`config.mk`:
```
export PLATFORM = ihp-sg13g2
export DESIGN_NAME = axis_1553_decoder
export DESIGN_NICKNAME = d
export VERILOG_FILES = /design/src/rtl/axis_1553_decoder.sv
export SDC_FILE = /design/constraint.sdc
export NUM_CORES = 1
export LEC_CHECK = 0
export BUFFER_PORTS_ARGS = -buffer_cell sg13g2_buf_4
export CORE_AREA = 20 20 132 135
export DETAILED_ROUTE_END_ITERATION = 8
export DIE_AREA = 0 0 152 155
export GPL_TIMING_DRIVEN = 0
export MAX_ROUTING_LAYER = Metal4
export PLACE_DENSITY = 0.67
export SYNTH_ARGS = -nofsm -noshare
export SYNTH_HDL_FRONTEND = slang
export SYNTH_SLANG_ARGS = --single-unit
```
`constraint.sdc`:
```
create_clock -name aclk -period 3 [get_ports aclk]
set_input_delay 0.6 -clock aclk [delete_from_list [all_inputs] [get_ports aclk]]
set_output_delay 0.6 -clock aclk [all_outputs]
set_load 0.01 [all_outputs]
```
`src/rtl/axis_1553_decoder.sv`:
```
// MIL-STD-1553 Manchester II receiver: finds the 3 us sync, decodes 16 data bits
// plus odd parity and presents each word as a single AXI-Stream beat.
module axis_1553_decoder #(
  parameter int clock_speed = 20000000
) (
  input  logic        aclk,
  input  logic        arstn,
  input  logic [1:0]  diff,
  output logic [15:0] m_axis_tdata,
  output logic [7:0]  m_axis_tuser,
  output logic        m_axis_tvalid,
  input  logic        m_axis_tready
);

  localparam int BIT  = clock_speed / 1000000;
  localparam int HALF = BIT / 2;
  localparam int CW   = $clog2(4 * BIT);

  localparam logic [CW-1:0] S1_MIN  = CW'(5 * BIT / 4);
  localparam logic [CW-1:0] S1_MAX  = CW'(7 * BIT / 4);
  localparam logic [CW-1:0] S2_END  = CW'(3 * HALF - 1);
  localparam logic [CW-1:0] SMP1    = CW'(HALF / 2);
  localparam logic [CW-1:0] SMP2    = CW'(HALF + HALF / 2);
  localparam logic [CW-1:0] BIT_END = CW'(BIT - 1);

  typedef enum logic [2:0] {IDLE, SYNC1, SYNC2, DATA, DONE} state_t;

  logic [1:0]    meta, lvl, prev;
  logic          is_hi, is_lo, is_idle, accept;
  state_t        state;
  logic [CW-1:0] cnt;
  logic [4:0]    bit_idx;
  logic [15:0]   shreg;
  logic          rec_hi, first_smp, man_err, par_err, ovf;

  assign is_hi   = (lvl == 2'b10);
  assign is_lo   = (lvl == 2'b01);
  assign is_idle = !(is_hi || is_lo);
  assign accept  = m_axis_tvalid && m_axis_tready;

  always_ff @(posedge aclk) begin
    if (!arstn) begin
      meta <= 2'b00;
      lvl  <= 2'b00;
      prev <= 2'b00;
    end else begin
      meta <= diff;
      lvl  <= meta;
      prev <= lvl;
    end
  end

  always_ff @(posedge aclk) begin
    if (!arstn) begin
      state         <= IDLE;
      cnt           <= '0;
      bit_idx       <= '0;
      shreg         <= '0;
      rec_hi        <= 1'b0;
      first_smp     <= 1'b0;
      man_err       <= 1'b0;
      par_err       <= 1'b0;
      ovf           <= 1'b0;
      m_axis_tvalid <= 1'b0;
      m_axis_tdata  <= '0;
      m_axis_tuser  <= '0;
    end else begin
      if (accept)
        m_axis_tvalid <= 1'b0;

      case (state)
        IDLE: begin
          if (lvl != prev && !is_idle) begin
            rec_hi  <= is_hi;
            cnt     <= '0;
            bit_idx <= '0;
            man_err <= 1'b0;
            state   <= SYNC1;
          end
        end

        SYNC1: begin
          if (is_idle) begin
            state <= IDLE;
          end else if (is_hi == rec_hi) begin
            // Give up as soon as the first half is too long to ever qualify.
            if (cnt > S1_MAX)
              state <= IDLE;
            else
              cnt <= cnt + CW'(1);
          end else if (cnt >= S1_MIN && cnt <= S1_MAX) begin
            cnt   <= CW'(1);
            state <= SYNC2;
          end else begin
            state <= IDLE;
          end
        end

        SYNC2: begin
          if (is_idle) begin
            state <= IDLE;
          end else if (cnt == S2_END) begin
            cnt   <= '0;
            state <= DATA;
          end else begin
            cnt <= cnt + CW'(1);
          end
        end

        DATA: begin
          if (is_idle) begin
            state <= IDLE;
          end else begin
            if (cnt == SMP1)
              first_smp <= is_hi;
            if (cnt == SMP2) begin
              if (first_smp == is_hi)
                man_err <= 1'b1;
              if (bit_idx < 5'd16) begin
                shreg <= {shreg[14:0], first_smp};
              end else begin
                par_err <= ~(^shreg ^ first_smp);
                state   <= DONE;
              end
            end
            if (cnt == BIT_END) begin
              cnt     <= '0;
              bit_idx <= bit_idx + 5'd1;
            end else begin
              cnt <= cnt + CW'(1);
            end
          end
        end

        DONE: begin
          state <= IDLE;
          // A slot freed by this clock's handshake may take the new word.
          if (!m_axis_tvalid || m_axis_tready) begin
            m_axis_tvalid <= 1'b1;
            m_axis_tdata  <= shreg;
            m_axis_tuser  <= {rec_hi, ~rec_hi, 3'b000, ovf, par_err, man_err};
            ovf           <= 1'b0;
          end else begin
            ovf <= 1'b1;
          end
        end

        default: state <= IDLE;
      endcase
    end
  end

endmodule
```
==> results of run 1 <==
flip-flops by register name, indices dropped and copies added, names as in the netlist:
name	cells
man_err	1
rec_hi	1
lvl	2
m_axis_tuser	5
bit_idx	5
ovf	1
m_axis_tdata	16
shreg	16
first_smp	1
meta	2
state	3
par_err	1
prev	2
cnt	7
m_axis_tvalid	1
path summary, 6_finish.rpt:
kind	end	slack [ns]	depth (start not counted)
worst max register to register	shreg[2]	1.10	10
worst min-delay path	lvl[1]	0.26	1
worst min register to register	lvl[1]	0.26	1
worst max-delay path	shreg[2]	1.10	10
logic make-up after synthesis:
group / after synthesis / share of synthesized area
buf+inv: 34 / 0.0534
other cells: 2 / 0.00236
mux: 22 / 0.0652
flops: 64 / 0.510
xor+xnor: 18 / 0.0425
simple gates: 155 / 0.228
compound gates: 63 / 0.0988
synth_stat cells (all sizes together):
| cell | instances |
|---|---|
| a21o | 1 |
| a21oi | 34 |
| a221oi | 4 |
| a22oi | 6 |
| and2 | 32 |
| and3 | 8 |
| and4 | 1 |
| buf | 24 |
| dfrbpq | 64 |
| inv | 10 |
| mux2 | 22 |
| nand2 | 30 |
| nand2b | 28 |
| nand3 | 8 |
| nand3b | 2 |
| nand4 | 7 |
| nor2 | 18 |
| nor2b | 7 |
| nor3 | 6 |
| nor4 | 2 |
| o21ai | 18 |
| or2 | 1 |
| or3 | 2 |
| or4 | 3 |
| tiehi | 1 |
| tielo | 1 |
| xnor2 | 16 |
| xor2 | 2 |
metrics by stage:
stage / power [mW] / utilization / setup WS [ns] / hold slack (ns)
2_1_floorplan: 1.23 / - / 1.53 / 0.249
3_3_place_gp: 1.24 / 0.571 / 1.28 / 0.251
3_5_place_dp: 1.25 / 0.583 / 1.09 / 0.256
4_1_cts: 1.88 / 0.615 / 1.07 / 0.261
5_1_grt: 1.93 / 0.615 / 0.934 / 0.268
6_report: 1.87 / 0.615 / 1.10 / 0.259
report_power, final:
part / switching [mW] / internal [mW]
sequential: 0.00222 / 1.16
clock: 0.232 / 0.401
combinational: 0.0482 / 0.0252
placed cells by master, fill, tap and decap left out, drive strengths merged, types with 3 or more instances in the layout:
cell type	synthesis	final
nand4	7	7
inv	10	10
mux2	22	22
buf	24	87
and3	8	8
and2	32	32
a22oi	6	6
tiehi	1	64
xnor2	16	16
nor2b	7	7
nor2	18	18
tielo	1	3
nor3	6	6
nand2b	28	28
a221oi	4	4
nand3	8	8
nand2	30	30
a21oi	34	34
or4	3	3
dfrbpq	64	64
o21ai	18	18
worst max-delay path: stages, from the launching register on:
cell and delay, ns:
dfrbpq_1 0.19, buf_8 0.07, buf_1 0.17, nand4_1 0.22, nor4_1 0.37, and3_1 0.22
buf_4 0.11, buf_4 0.10, buf_1 0.15, nand2b_1 0.11, a21oi_1 0.06
layer usage:
layer,global-route usage,wire [um],up-vias
Metal3,0.106,4730,45
Metal4,0.000198,197,0
Metal5,-,0,-
Metal2,0.152,5150,1163
Metal1,-,-,1454
cell type report:
type | instances | area (um^2)
inverter | 10 | 54.4
timing repair buffer | 46 | 523
clock buffer | 17 | 392
tie | 67 | 486
sequential | 64 | 3140
multi-input combinational | 258 | 2670
buffer | 24 | 274
fill | 649 | 4720
==> key figures, run 1 <==
Drt
  • Iter 0 DRT Violations: 209
  • WL final: 10100 um
  • DR pass1 iterations: 4
  • Residual DRC: 0
  • Routed len/inst: 20.8 um
  • Via-per-instance ratio: 5.48
  • Post-detailed-route count of antenna-violating nets: 0
  • Vias: 2662

Die
  • Tap cells: 0
  • Chip Height: 155 um
  • Die Wd: 152 um
  • # IOs: 30
  • Full die area: 0.0236 mm^2
  • Initial Util: 0.502
  • Cell Rows: 29
  • CORE AREA: 0.0123 mm^2

Synth
  • Sequential share of the synthesized area: 0.510
  • Cells after Synth: 358
  • Yosys reg bits: 64
  • Area leader, netlist: dfrbpq_1
  • Top cells by area, synth: dfrbpq_1 51%, mux2_1 6.2%, a21oi_1 5.0%
  • Synth unique cells: 33
  • Synth top area share: 0.510
  • YS warnings: 1
  • Syn Std Cell Area: 0.00615 mm^2
  • Mapped Avg Cell Area: 17.2 um^2

Outcome
  • Failing checks: fanout limit
  • Outcome: complete, but fails checks

STA
  • Max Slew Vio Count: 0
  • Max_slew headroom: 0.836
  • Setup TNS: 0 ns
  • Final clock skew: 0.00303 ns
  • RSZ-0062 raised after global routing: no
  • Fin crit share: 0.634
  • Max Clock Freq: 526 MHz
  • Count of final setup violators: 0
  • Final Hold Fails: 0
  • Fin crit period: 1.90 ns
  • Transition time of the tightest slew-check pin: 0.411 ns
  • Pins over their fanout limit: 1

GRT
  • First-pass GRT wire length: 17100 um
  • Initial antenna violation count: 0
  • Grt ovf: 0
  • Number of global-route vias before repair: 2860
  • Largest net degree at the start of global routing: 17
  • GRT Overall Usage: 0.0878

Place
  • Routability cong.: 0.630
  • Placed Cells: 469
  • DP Wirelength: 7720 um
  • Placed cell area: 0.00715 mm^2
  • IO buf count: 26

Critical path
  • Crit path from: cnt[3]
  • Data required time of the worst path: 3.20 ns
  • Worst reg2reg startpoint: cnt[3]
  • Crit. End Element: register
  • Crit start category: register
  • Crit path DAT: 2.11 ns
  • Critical Path Fanout Max: 8
  • Setup CP Type: register to register

Clocking
  • Root buffer cell: buf_4
  • Reg clk slew, reported paths: 0.03 ns
  • Post-CTS setup buffer count: 0
  • Cts hold-fix bufs: 0
  • Clock Sinks: 64
  • CTS tree: built
  • CTS Buffer Depth: 2
  • Clock Latency Late Sink: 0.33 ns
  • Resize count post-CTS: 0
  • CTS Buf Count: 17
  • H-tree lvl count: 4

Power and ir drop
  • Peak VDD IR: 4.14 mV
  • Static Leak: 334 nW
  • Power Density: 248 mW/mm^2

Layout
  • Post-Layout Inst Area: 0.00754 mm^2
  • Final #Nets: 493
  • Non-filler instance count after layout: 486
  • N_diodes: 0
  • P&R area growth vs syn: 22.5%
  • Fraction of layout cells with a size suffix above 1: 0.115

Run
  • Max-Cap Viols: 0

Worst hold path
  • Worst Hold Launch: meta[1]
  • Worst Hold Class: register to register
Note: power is estimated with default switching activity, not from simulation.
==> run 2, diff against run 1 <==
==> config.mk (replaced) <==
export PLATFORM = ihp-sg13g2
export DESIGN_NAME = axis_1553_decoder
export DESIGN_NICKNAME = d
export VERILOG_FILES = /design/src/rtl/axis_1553_decoder.sv
export SDC_FILE = /design/constraint.sdc
export NUM_CORES = 1
export LEC_CHECK = 0
export ABC_AREA = 1
export BUFFER_PORTS_ARGS = -buffer_cell sg13g2_buf_4
export CORE_AREA = 20 20 131 134
export DETAILED_ROUTE_END_ITERATION = 8
export DIE_AREA = 0 0 151 154
export GPL_TIMING_DRIVEN = 0
export MAX_ROUTING_LAYER = Metal4
export PLACE_DENSITY = 0.69
export SYNTH_ARGS = -nofsm -noshare
export SYNTH_HDL_FRONTEND = slang
export SYNTH_SLANG_ARGS = --single-unit
==> constraint.sdc (replaced) <==
create_clock -name aclk -period 1.7 [get_ports aclk]
set_input_delay 0.34 -clock aclk [delete_from_list [all_inputs] [get_ports aclk]]
set_output_delay 0.34 -clock aclk [all_outputs]
set_load 0.01 [all_outputs]
==> key figures, run 2 <==
Place
  • Worst slack, placed: 0.100 ns (-0.986 ns)
  • DP Wirelength: 7930 um (+2.7%)
  • IO buf count: 26 (unchanged)
  • Routability cong.: 0.595 (-5.6%)

STA
  • Final clock skew: 0.00305 ns (+0.0000247 ns)
  • Setup slack after layout: 0.172 ns (-0.926 ns)
  • Setup TNS: 0 ns (unchanged)
  • Fin crit period: 1.53 ns (-0.374 ns)
  • RSZ-0062 raised after global routing: no
  • Pins over their fanout limit: 1 (unchanged)
  • Max_slew headroom: 0.900 (+0.0642)
  • Transition time of the tightest slew-check pin: 0.250 ns (-0.161 ns)
  • Final Hold Fails: 0 (unchanged)
  • Count of final setup violators: 0 (unchanged)
  • Max Clock Freq: 654 MHz (+24%)
  • Fin crit share: 0.899 (+0.265)
  • Max Slew Vio Count: 0 (unchanged)

Synth
  • Most common cell in the netlist: dfrbpq_1
  • Cells after Synth: 399 (+11%)
  • Syn Std Cell Area: 0.00601 mm^2 (-2.3%)
  • Synth unique cells: 29 (-12%)
  • Most used DFF post-synth: dfrbpq_1
  • Mapped Avg Cell Area: 15.1 um^2 (-12%)
  • Synth top area share: 0.522 (+0.0121)
  • Post-synth top cells: 64 x dfrbpq_1, 56 x a21oi_1, 51 x inv_1
  • YS warnings: 1 (unchanged)
  • Sequential share of the synthesized area: 0.522 (+0.0121)
  • Area leader, netlist: dfrbpq_1
  • Top cells by area, synth: dfrbpq_1 52%, a21oi_1 8.5%, o21ai_1 6.3%
  • Yosys reg bits: 64 (unchanged)

Critical path
  • Largest stage delay on the critical path: 0.22 ns (-0.15 ns)
  • Crit start category: register
  • Setup CP Type: register to register
  • Crit. End Element: register
  • Critical Path Fanout Max: 8 (unchanged)
  • Data required time of the worst path: 1.90 ns (-1.30 ns)
  • Critical-path top delay cell: dfrbpq_1
  • Crit path DAT: 1.73 ns (-0.38 ns)
  • Buf+Inv Stages, Crit Path: 3 (-2)
  • Crit-path cells: nand2_2, nor2_2, nand2_1, nor2b_1, inv_1, nor3_2, buf_8, buf_1, o21ai_1, a21oi_1
  • Critical path's top delay family: simple AND/OR/NAND/NOR gates

Layout
  • N_diodes: 0 (unchanged)
  • Commonest cells after routing, fill and taps aside: 64 x dfrbpq_1, 64 x tiehi, 56 x a21oi_1
  • Fillers: 651 (+0.31%)
  • P&R area growth vs syn: 22.5% (about the same)
  • Top Registers: m_axis_tdata x16, shreg x16, cnt x7
  • Fraction of layout cells with a size suffix above 1: 0.136 (+0.0208)
  • Final #Nets: 529 (+7.3%)

Power and ir drop
  • P_sw: 619 uW (+120%)
  • Static Leak: 330 nW (-1.1%)
  • Sw frac: 0.177 (+0.0257)
  • Peak VDD IR: 7.78 mV (+88%)
  • Power Density: 476 mW/mm^2 (+92%)
  • Internal power: 2.89 mW (+82%)
  • Comb pwr share: 0.084 (+0.045)
  • Sequential Power Share: 0.600 (-0.022)
  • Clk pwr share: 0.316 (-0.022)

Die
  • Die Wd: 151 um (-0.66%)
  • Cell Rows: 29 (unchanged)
  • Tap cells: 0 (unchanged)
  • # IOs: 30 (unchanged)
  • Initial Util: 0.497 (-0.00530)
  • CORE AREA: 0.0121 mm^2 (-1.3%)
  • Full die area: 0.0233 mm^2 (-1.3%)
  • Chip Height: 154 um (-0.65%)

GRT
  • GRT Overall Usage: 0.0886 (+0.000809)
  • Grt ovf: 0 (unchanged)
  • Initial antenna violation count: 0 (unchanged)
  • Largest net degree at the start of global routing: 17 (unchanged)
  • First-pass GRT wire length: 17100 um (+0.13%)
  • Number of global-route vias before repair: 2896 (+1.3%)

Drt
  • Residual DRC: 0 (unchanged)
  • DR pass1 iterations: 4 (unchanged)
  • Post-detailed-route count of antenna-violating nets: 0 (unchanged)
  • WL final: 10000 um (-0.56%)
  • Vias: 2740 (+2.9%)
  • Iter 0 DRT Violations: 96 (-54%)
  • Routed len/inst: 19.2 um (-7.4%)
  • Via-per-instance ratio: 5.25 (-4.2%)

Clocking
  • H-tree lvl count: 4 (unchanged)
  • CTS Buffer Depth: 2 (unchanged)
  • Root buffer cell: buf_4
  • CTS Buf Count: 17 (unchanged)
  • Clock Sinks: 64 (unchanged)
  • CTS tree: built
  • Reg clk slew, reported paths: 0.03 ns (about the same)
  • Clock Latency Late Sink: 0.33 ns (about the same)
  • Cts hold-fix bufs: 0 (unchanged)

Outcome
  • Failing checks: fanout limit
  • Outcome: complete, but fails checks

Worst hold path
  • Worst Hold Class: input pin to register

Run
  • Max-Cap Viols: 0 (unchanged)
[run 2: changes by cell type after synthesis, sizes merged, moves of 22 or more]
cell / previous run / this run
a21oi: 34 / 56
and2: 32 / 1
inv: 10 / 58
mux2: 22 / 0
nand2: 30 / 52
nand2b: 28 / 5
nor2: 18 / 42
o21ai: 18 / 42
[run 2: through the flow]
| step | utilization | std cells | total power, mW | instance area, um^2 | hold WS (ns) |
|---|---|---|---|---|---|
| final | 0.608 | 522 | 3.51 | 7360 | 0.155 |
| after global routing | 0.608 | 522 | 3.64 | 7360 | 0.140 |
| after CTS | 0.606 | 519 | 3.53 | 7340 | 0.142 |
| after detailed placement | 0.574 | 502 | 2.41 | 6950 | 0.243 |
| after global placement | 0.567 | 490 | 2.41 | 6860 | 0.244 |
| after floorplan | - | 464 | 2.35 | 6480 | 0.241 |
[run 2: worst register-to-register path, stage delays in order (launching register included)]
cell and delay (ns):
dfrbpq_1 0.22, nand2_2 0.12, nor2_2 0.08, nand2_1 0.11, nor2b_1 0.12, inv_1 0.10, nor3_2 0.19, buf_8 0.13
buf_1 0.17, o21ai_1 0.09, a21oi_1 0.08
[run 2: final cells by class]
type | count | area, um^2 | share of cell area
inverter | 58 | 336 | 0.0456
buffer | 14 | 125 | 0.0170
clock buffer | 17 | 392 | 0.0533
multi-input combinational | 261 | 2400 | 0.326
tie | 67 | 486 | 0.0661
timing repair buffer | 41 | 486 | 0.0661
sequential | 64 | 3140 | 0.426
[run 2: cells by family (layout without fill, tap and decap cells)]
group | after synthesis | after routing | share of synthesized area
buffers and inverters | 72 | 130 | 0.0767
XOR/XNOR | 21 | 21 | 0.0507
AO/OA/AOI/OAI | 100 | 100 | 0.152
flip-flops | 64 | 64 | 0.522
other | 2 | 67 | 0.00242
AND/OR/NAND/NOR | 140 | 140 | 0.196
[run 2: routing by layer]
| layer | global-route usage | wire length [um] | vias up |
|---|---|---|---|
| Metal4 | 0 | 256 | 0 |
| Metal3 | 0.103 | 4280 | 38 |
| Metal1 | - | - | 1523 |
| Metal2 | 0.159 | 5490 | 1179 |
| Metal5 | - | 0 | - |
[run 2: repair_timing]
item,in CTS,in global routing
resized for setup,0,0
endpoints found under the setup margin,0,8
setup buffers,0,3
[run 2: worst paths after layout]
check                           startpoint  endpoint  cells past startpoint  slack, ns
worst min register to register     meta[0]    lvl[0]                      2       0.25
worst min-delay path               diff[0]   meta[0]                      3       0.15
worst max-delay path                cnt[1]  shreg[8]                     10       0.17
worst max register to register      cnt[1]  shreg[8]                     10       0.17
[run 2: power groups by stage]
stage	Sequential (mW)	Combinational [mW]	Clock, mW
floorplan	2.12	0.226	0
global placement	2.12	0.283	0
detailed placement	2.12	0.289	0
CTS	2.10	0.290	1.13
global route	2.11	0.336	1.20
finish	2.10	0.294	1.11
==> run 3, diff against run 2 <==
--- a/config.mk
+++ b/config.mk
@@ -10,9 +10,10 @@
 export CORE_AREA = 20 20 131 134
 export DETAILED_ROUTE_END_ITERATION = 8
 export DIE_AREA = 0 0 151 154
-export GPL_TIMING_DRIVEN = 0
+export GPL_TIMING_DRIVEN = 1
 export MAX_ROUTING_LAYER = Metal4
 export PLACE_DENSITY = 0.69
+export RECOVER_POWER = 50
 export SYNTH_ARGS = -nofsm -noshare
 export SYNTH_HDL_FRONTEND = slang
 export SYNTH_SLANG_ARGS = --single-unit
==> key figures, run 3 (same netlist as run 2, synthesis figures left out) <==
Critical path
  • Internal reg-to-reg setup slack: 0.24 ns (+0.07 ns)
  • Largest stage delay on the critical path: 0.21 ns (about the same)
  • Critical Path Fanout Max: 8 (unchanged)
  • Critical path's top delay family: simple AND/OR/NAND/NOR gates
  • Crit path from: lvl[1]
  • Setup CP Type: register to register
  • Crit. End Element: register
  • Worst reg2reg startpoint: lvl[1]
  • Data required time of the worst path: 1.89 ns (about the same)
  • Buf+Inv Stages, Crit Path: 3 (unchanged)
  • WP depth: 10 (unchanged)
  • Crit start category: register
  • Crit path DAT: 1.66 ns (-0.07 ns)
  • FF-to-FF path depth: 10 (unchanged)
  • CP most frequent cell: nor2_2
  • Crit-path cells: inv_4, nor2_2, nor2_2, inv_1, o21ai_1, nor3_2, nand2_2, inv_2, nor2_1, nor3_1
  • Critical-path top delay cell: dfrbpq_1
  • R2R Path End: cnt[0]
  • Setup crit end: cnt[0]

Power and ir drop
  • Power Density: 489 mW/mm^2 (+2.6%)
  • Static Leak: 332 nW (+0.56%)
  • Post-layout total power: 3.51 mW (about the same)
  • Peak VDD IR: 7.97 mV (+2.5%)

Clocking
  • Post-CTS setup buffer count: 0 (unchanged)
  • Reg clk slew, reported paths: 0.03 ns (about the same)
  • H-tree lvl count: 4 (unchanged)
  • Resize count post-CTS: 0 (unchanged)
  • Clock Sinks: 64 (unchanged)
  • Cts hold-fix bufs: 0 (unchanged)
  • CTS Buf Count: 17 (unchanged)
  • Clock Latency Late Sink: 0.34 ns (about the same)
  • CTS tree: built
  • Root buffer cell: buf_4
  • CTS Buffer Depth: 2 (unchanged)

Drt
  • Routed len/inst: 18.9 um (-1.6%)
  • Via-per-instance ratio: 5.25 (about the same)
  • Metal2 WL: 5330 um (-3.0%)
  • WL final: 9680 um (-3.5%)
  • DR pass1 iterations: 4 (unchanged)
  • Iter 0 DRT Violations: 129 (+34%)
  • Vias: 2688 (-1.9%)
  • Residual DRC: 0 (unchanged)
  • Post-detailed-route count of antenna-violating nets: 0 (unchanged)
  • WL Metal4: 152 um (-41%)
  • Metal3 routed WL: 4200 um (-1.8%)

Place
  • DP Wirelength: 7510 um (-5.3%)
  • Routability cong.: 0.593 (-0.34%)
  • IO buf count: 26 (unchanged)
  • Worst slack, placed: 0.246 ns (+0.146 ns)

GRT
  • First-pass GRT wire length: 16100 um (-5.5%)
  • Grt ovf: 0 (unchanged)
  • Largest net degree at the start of global routing: 17 (unchanged)
  • Number of global-route vias before repair: 2789 (-3.7%)
  • GRT Overall Usage: 0.0848 (-0.00377)
  • Initial antenna violation count: 0 (unchanged)

STA
  • Max_slew headroom: 0.912 (+0.0117)
  • Max Slew Vio Count: 0 (unchanged)
  • Count of final setup violators: 0 (unchanged)
  • Final Hold Fails: 0 (unchanged)
  • RSZ-0062 raised after global routing: no
  • Max Clock Freq: 683 MHz (+4.5%)
  • Setup slack after layout: 0.237 ns (+0.0651 ns)
  • Transition time of the tightest slew-check pin: 0.221 ns (-0.0294 ns)
  • Fin crit share: 0.861 (-0.0383)
  • Setup TNS: 0 ns (unchanged)
  • Fin crit period: 1.46 ns (-0.0651 ns)
  • Pins over their fanout limit: 1 (unchanged)
  • Final clock skew: 0.00925 ns (+0.00620 ns)

Outcome
  • Outcome: complete, but fails checks
  • Failing checks: fanout limit

Die
  • CORE AREA: 0.0121 mm^2 (unchanged)
  • # IOs: 30 (unchanged)
  • Tap cells: 0 (unchanged)
  • Initial Util: 0.497 (unchanged)
  • Full die area: 0.0233 mm^2 (unchanged)
  • Chip Height: 154 um (unchanged)
  • Cell Rows: 29 (unchanged)
  • Die Wd: 151 um (unchanged)

Layout
  • N_diodes: 0 (unchanged)
  • P&R area growth vs syn: 19.4%
  • Top Registers: m_axis_tdata x16, shreg x16, cnt x7
  • Fraction of layout cells with a size suffix above 1: 0.0859 (-0.0501)
  • Util after Layout: 0.593 (-0.0150)
  • Fillers: 670 (+2.9%)
  • Final #Nets: 519 (-1.9%)
  • Commonest cells after routing, fill and taps aside: 64 x dfrbpq_1, 64 x tiehi, 56 x a21oi_1

Run
  • Max-Cap Viols: 0 (unchanged)

Worst hold path
  • Worst Hold Class: input pin to register
run 3: cell types whose count changed in the layout (fill, tap and decap cells not counted), sizes merged:
| cell | change |
|---|---|
| buf | -21 |
| dlygate4sd2 | +11 |
run 3: tightest hold or removal path: cells and delay by family:
| family | cells | cell delay [ns] |
|---|---|---|
| buf+inv | 2 | 0.08 |
| simple gates | 1 | 0.03 |
run 3: layer usage:
metal	GRT usage	share of wire	up-vias
Metal4	0	0.016	0
Metal5	-	0	-
Metal2	0.152	0.55	1157
Metal1	-	-	1497
Metal3	0.0990	0.43	34
run 3: worst min path at each step:
stage / end / depth (start not counted) / slack (ns) / from
finish: meta[1] / 3 / 0.15 / diff[1]
global route: meta[0] / 3 / 0.13 / diff[0]
CTS: meta[1] / 3 / 0.14 / diff[1]
detailed placement: lvl[1] / 2 / 0.25 / meta[1]
global placement: lvl[0] / 2 / 0.24 / meta[0]
floorplan: lvl[0] / 2 / 0.24 / meta[0]
run 3: layout make-up:
cell class,instances,area [um^2],area share
tie,67,486,0.0677
clock buffer,17,392,0.0546
inverter,58,334,0.0465
timing repair buffer,45,432,0.0602
multi-input combinational,261,2400,0.334
sequential,64,3140,0.437
run 3: where the power goes:
part,total [mW],switching [mW],internal [mW]
Combinational,0.290,0.200,0.0899
Sequential,2.11,0.0204,2.08
Clock,1.11,0.403,0.708
Total,3.51,0.624,2.88
run 3: per-stage QoR:
| stage | instances | cell area, um^2 | hold WS [ns] |
|---|---|---|---|
| finish | 512 | 7180 | 0.153 |
| global route | 512 | 7180 | 0.127 |
| CTS | 512 | 7270 | 0.137 |
| detailed placement | 495 | 6880 | 0.245 |
| global placement | 495 | 6880 | 0.245 |
| floorplan | 464 | 6480 | 0.241 |
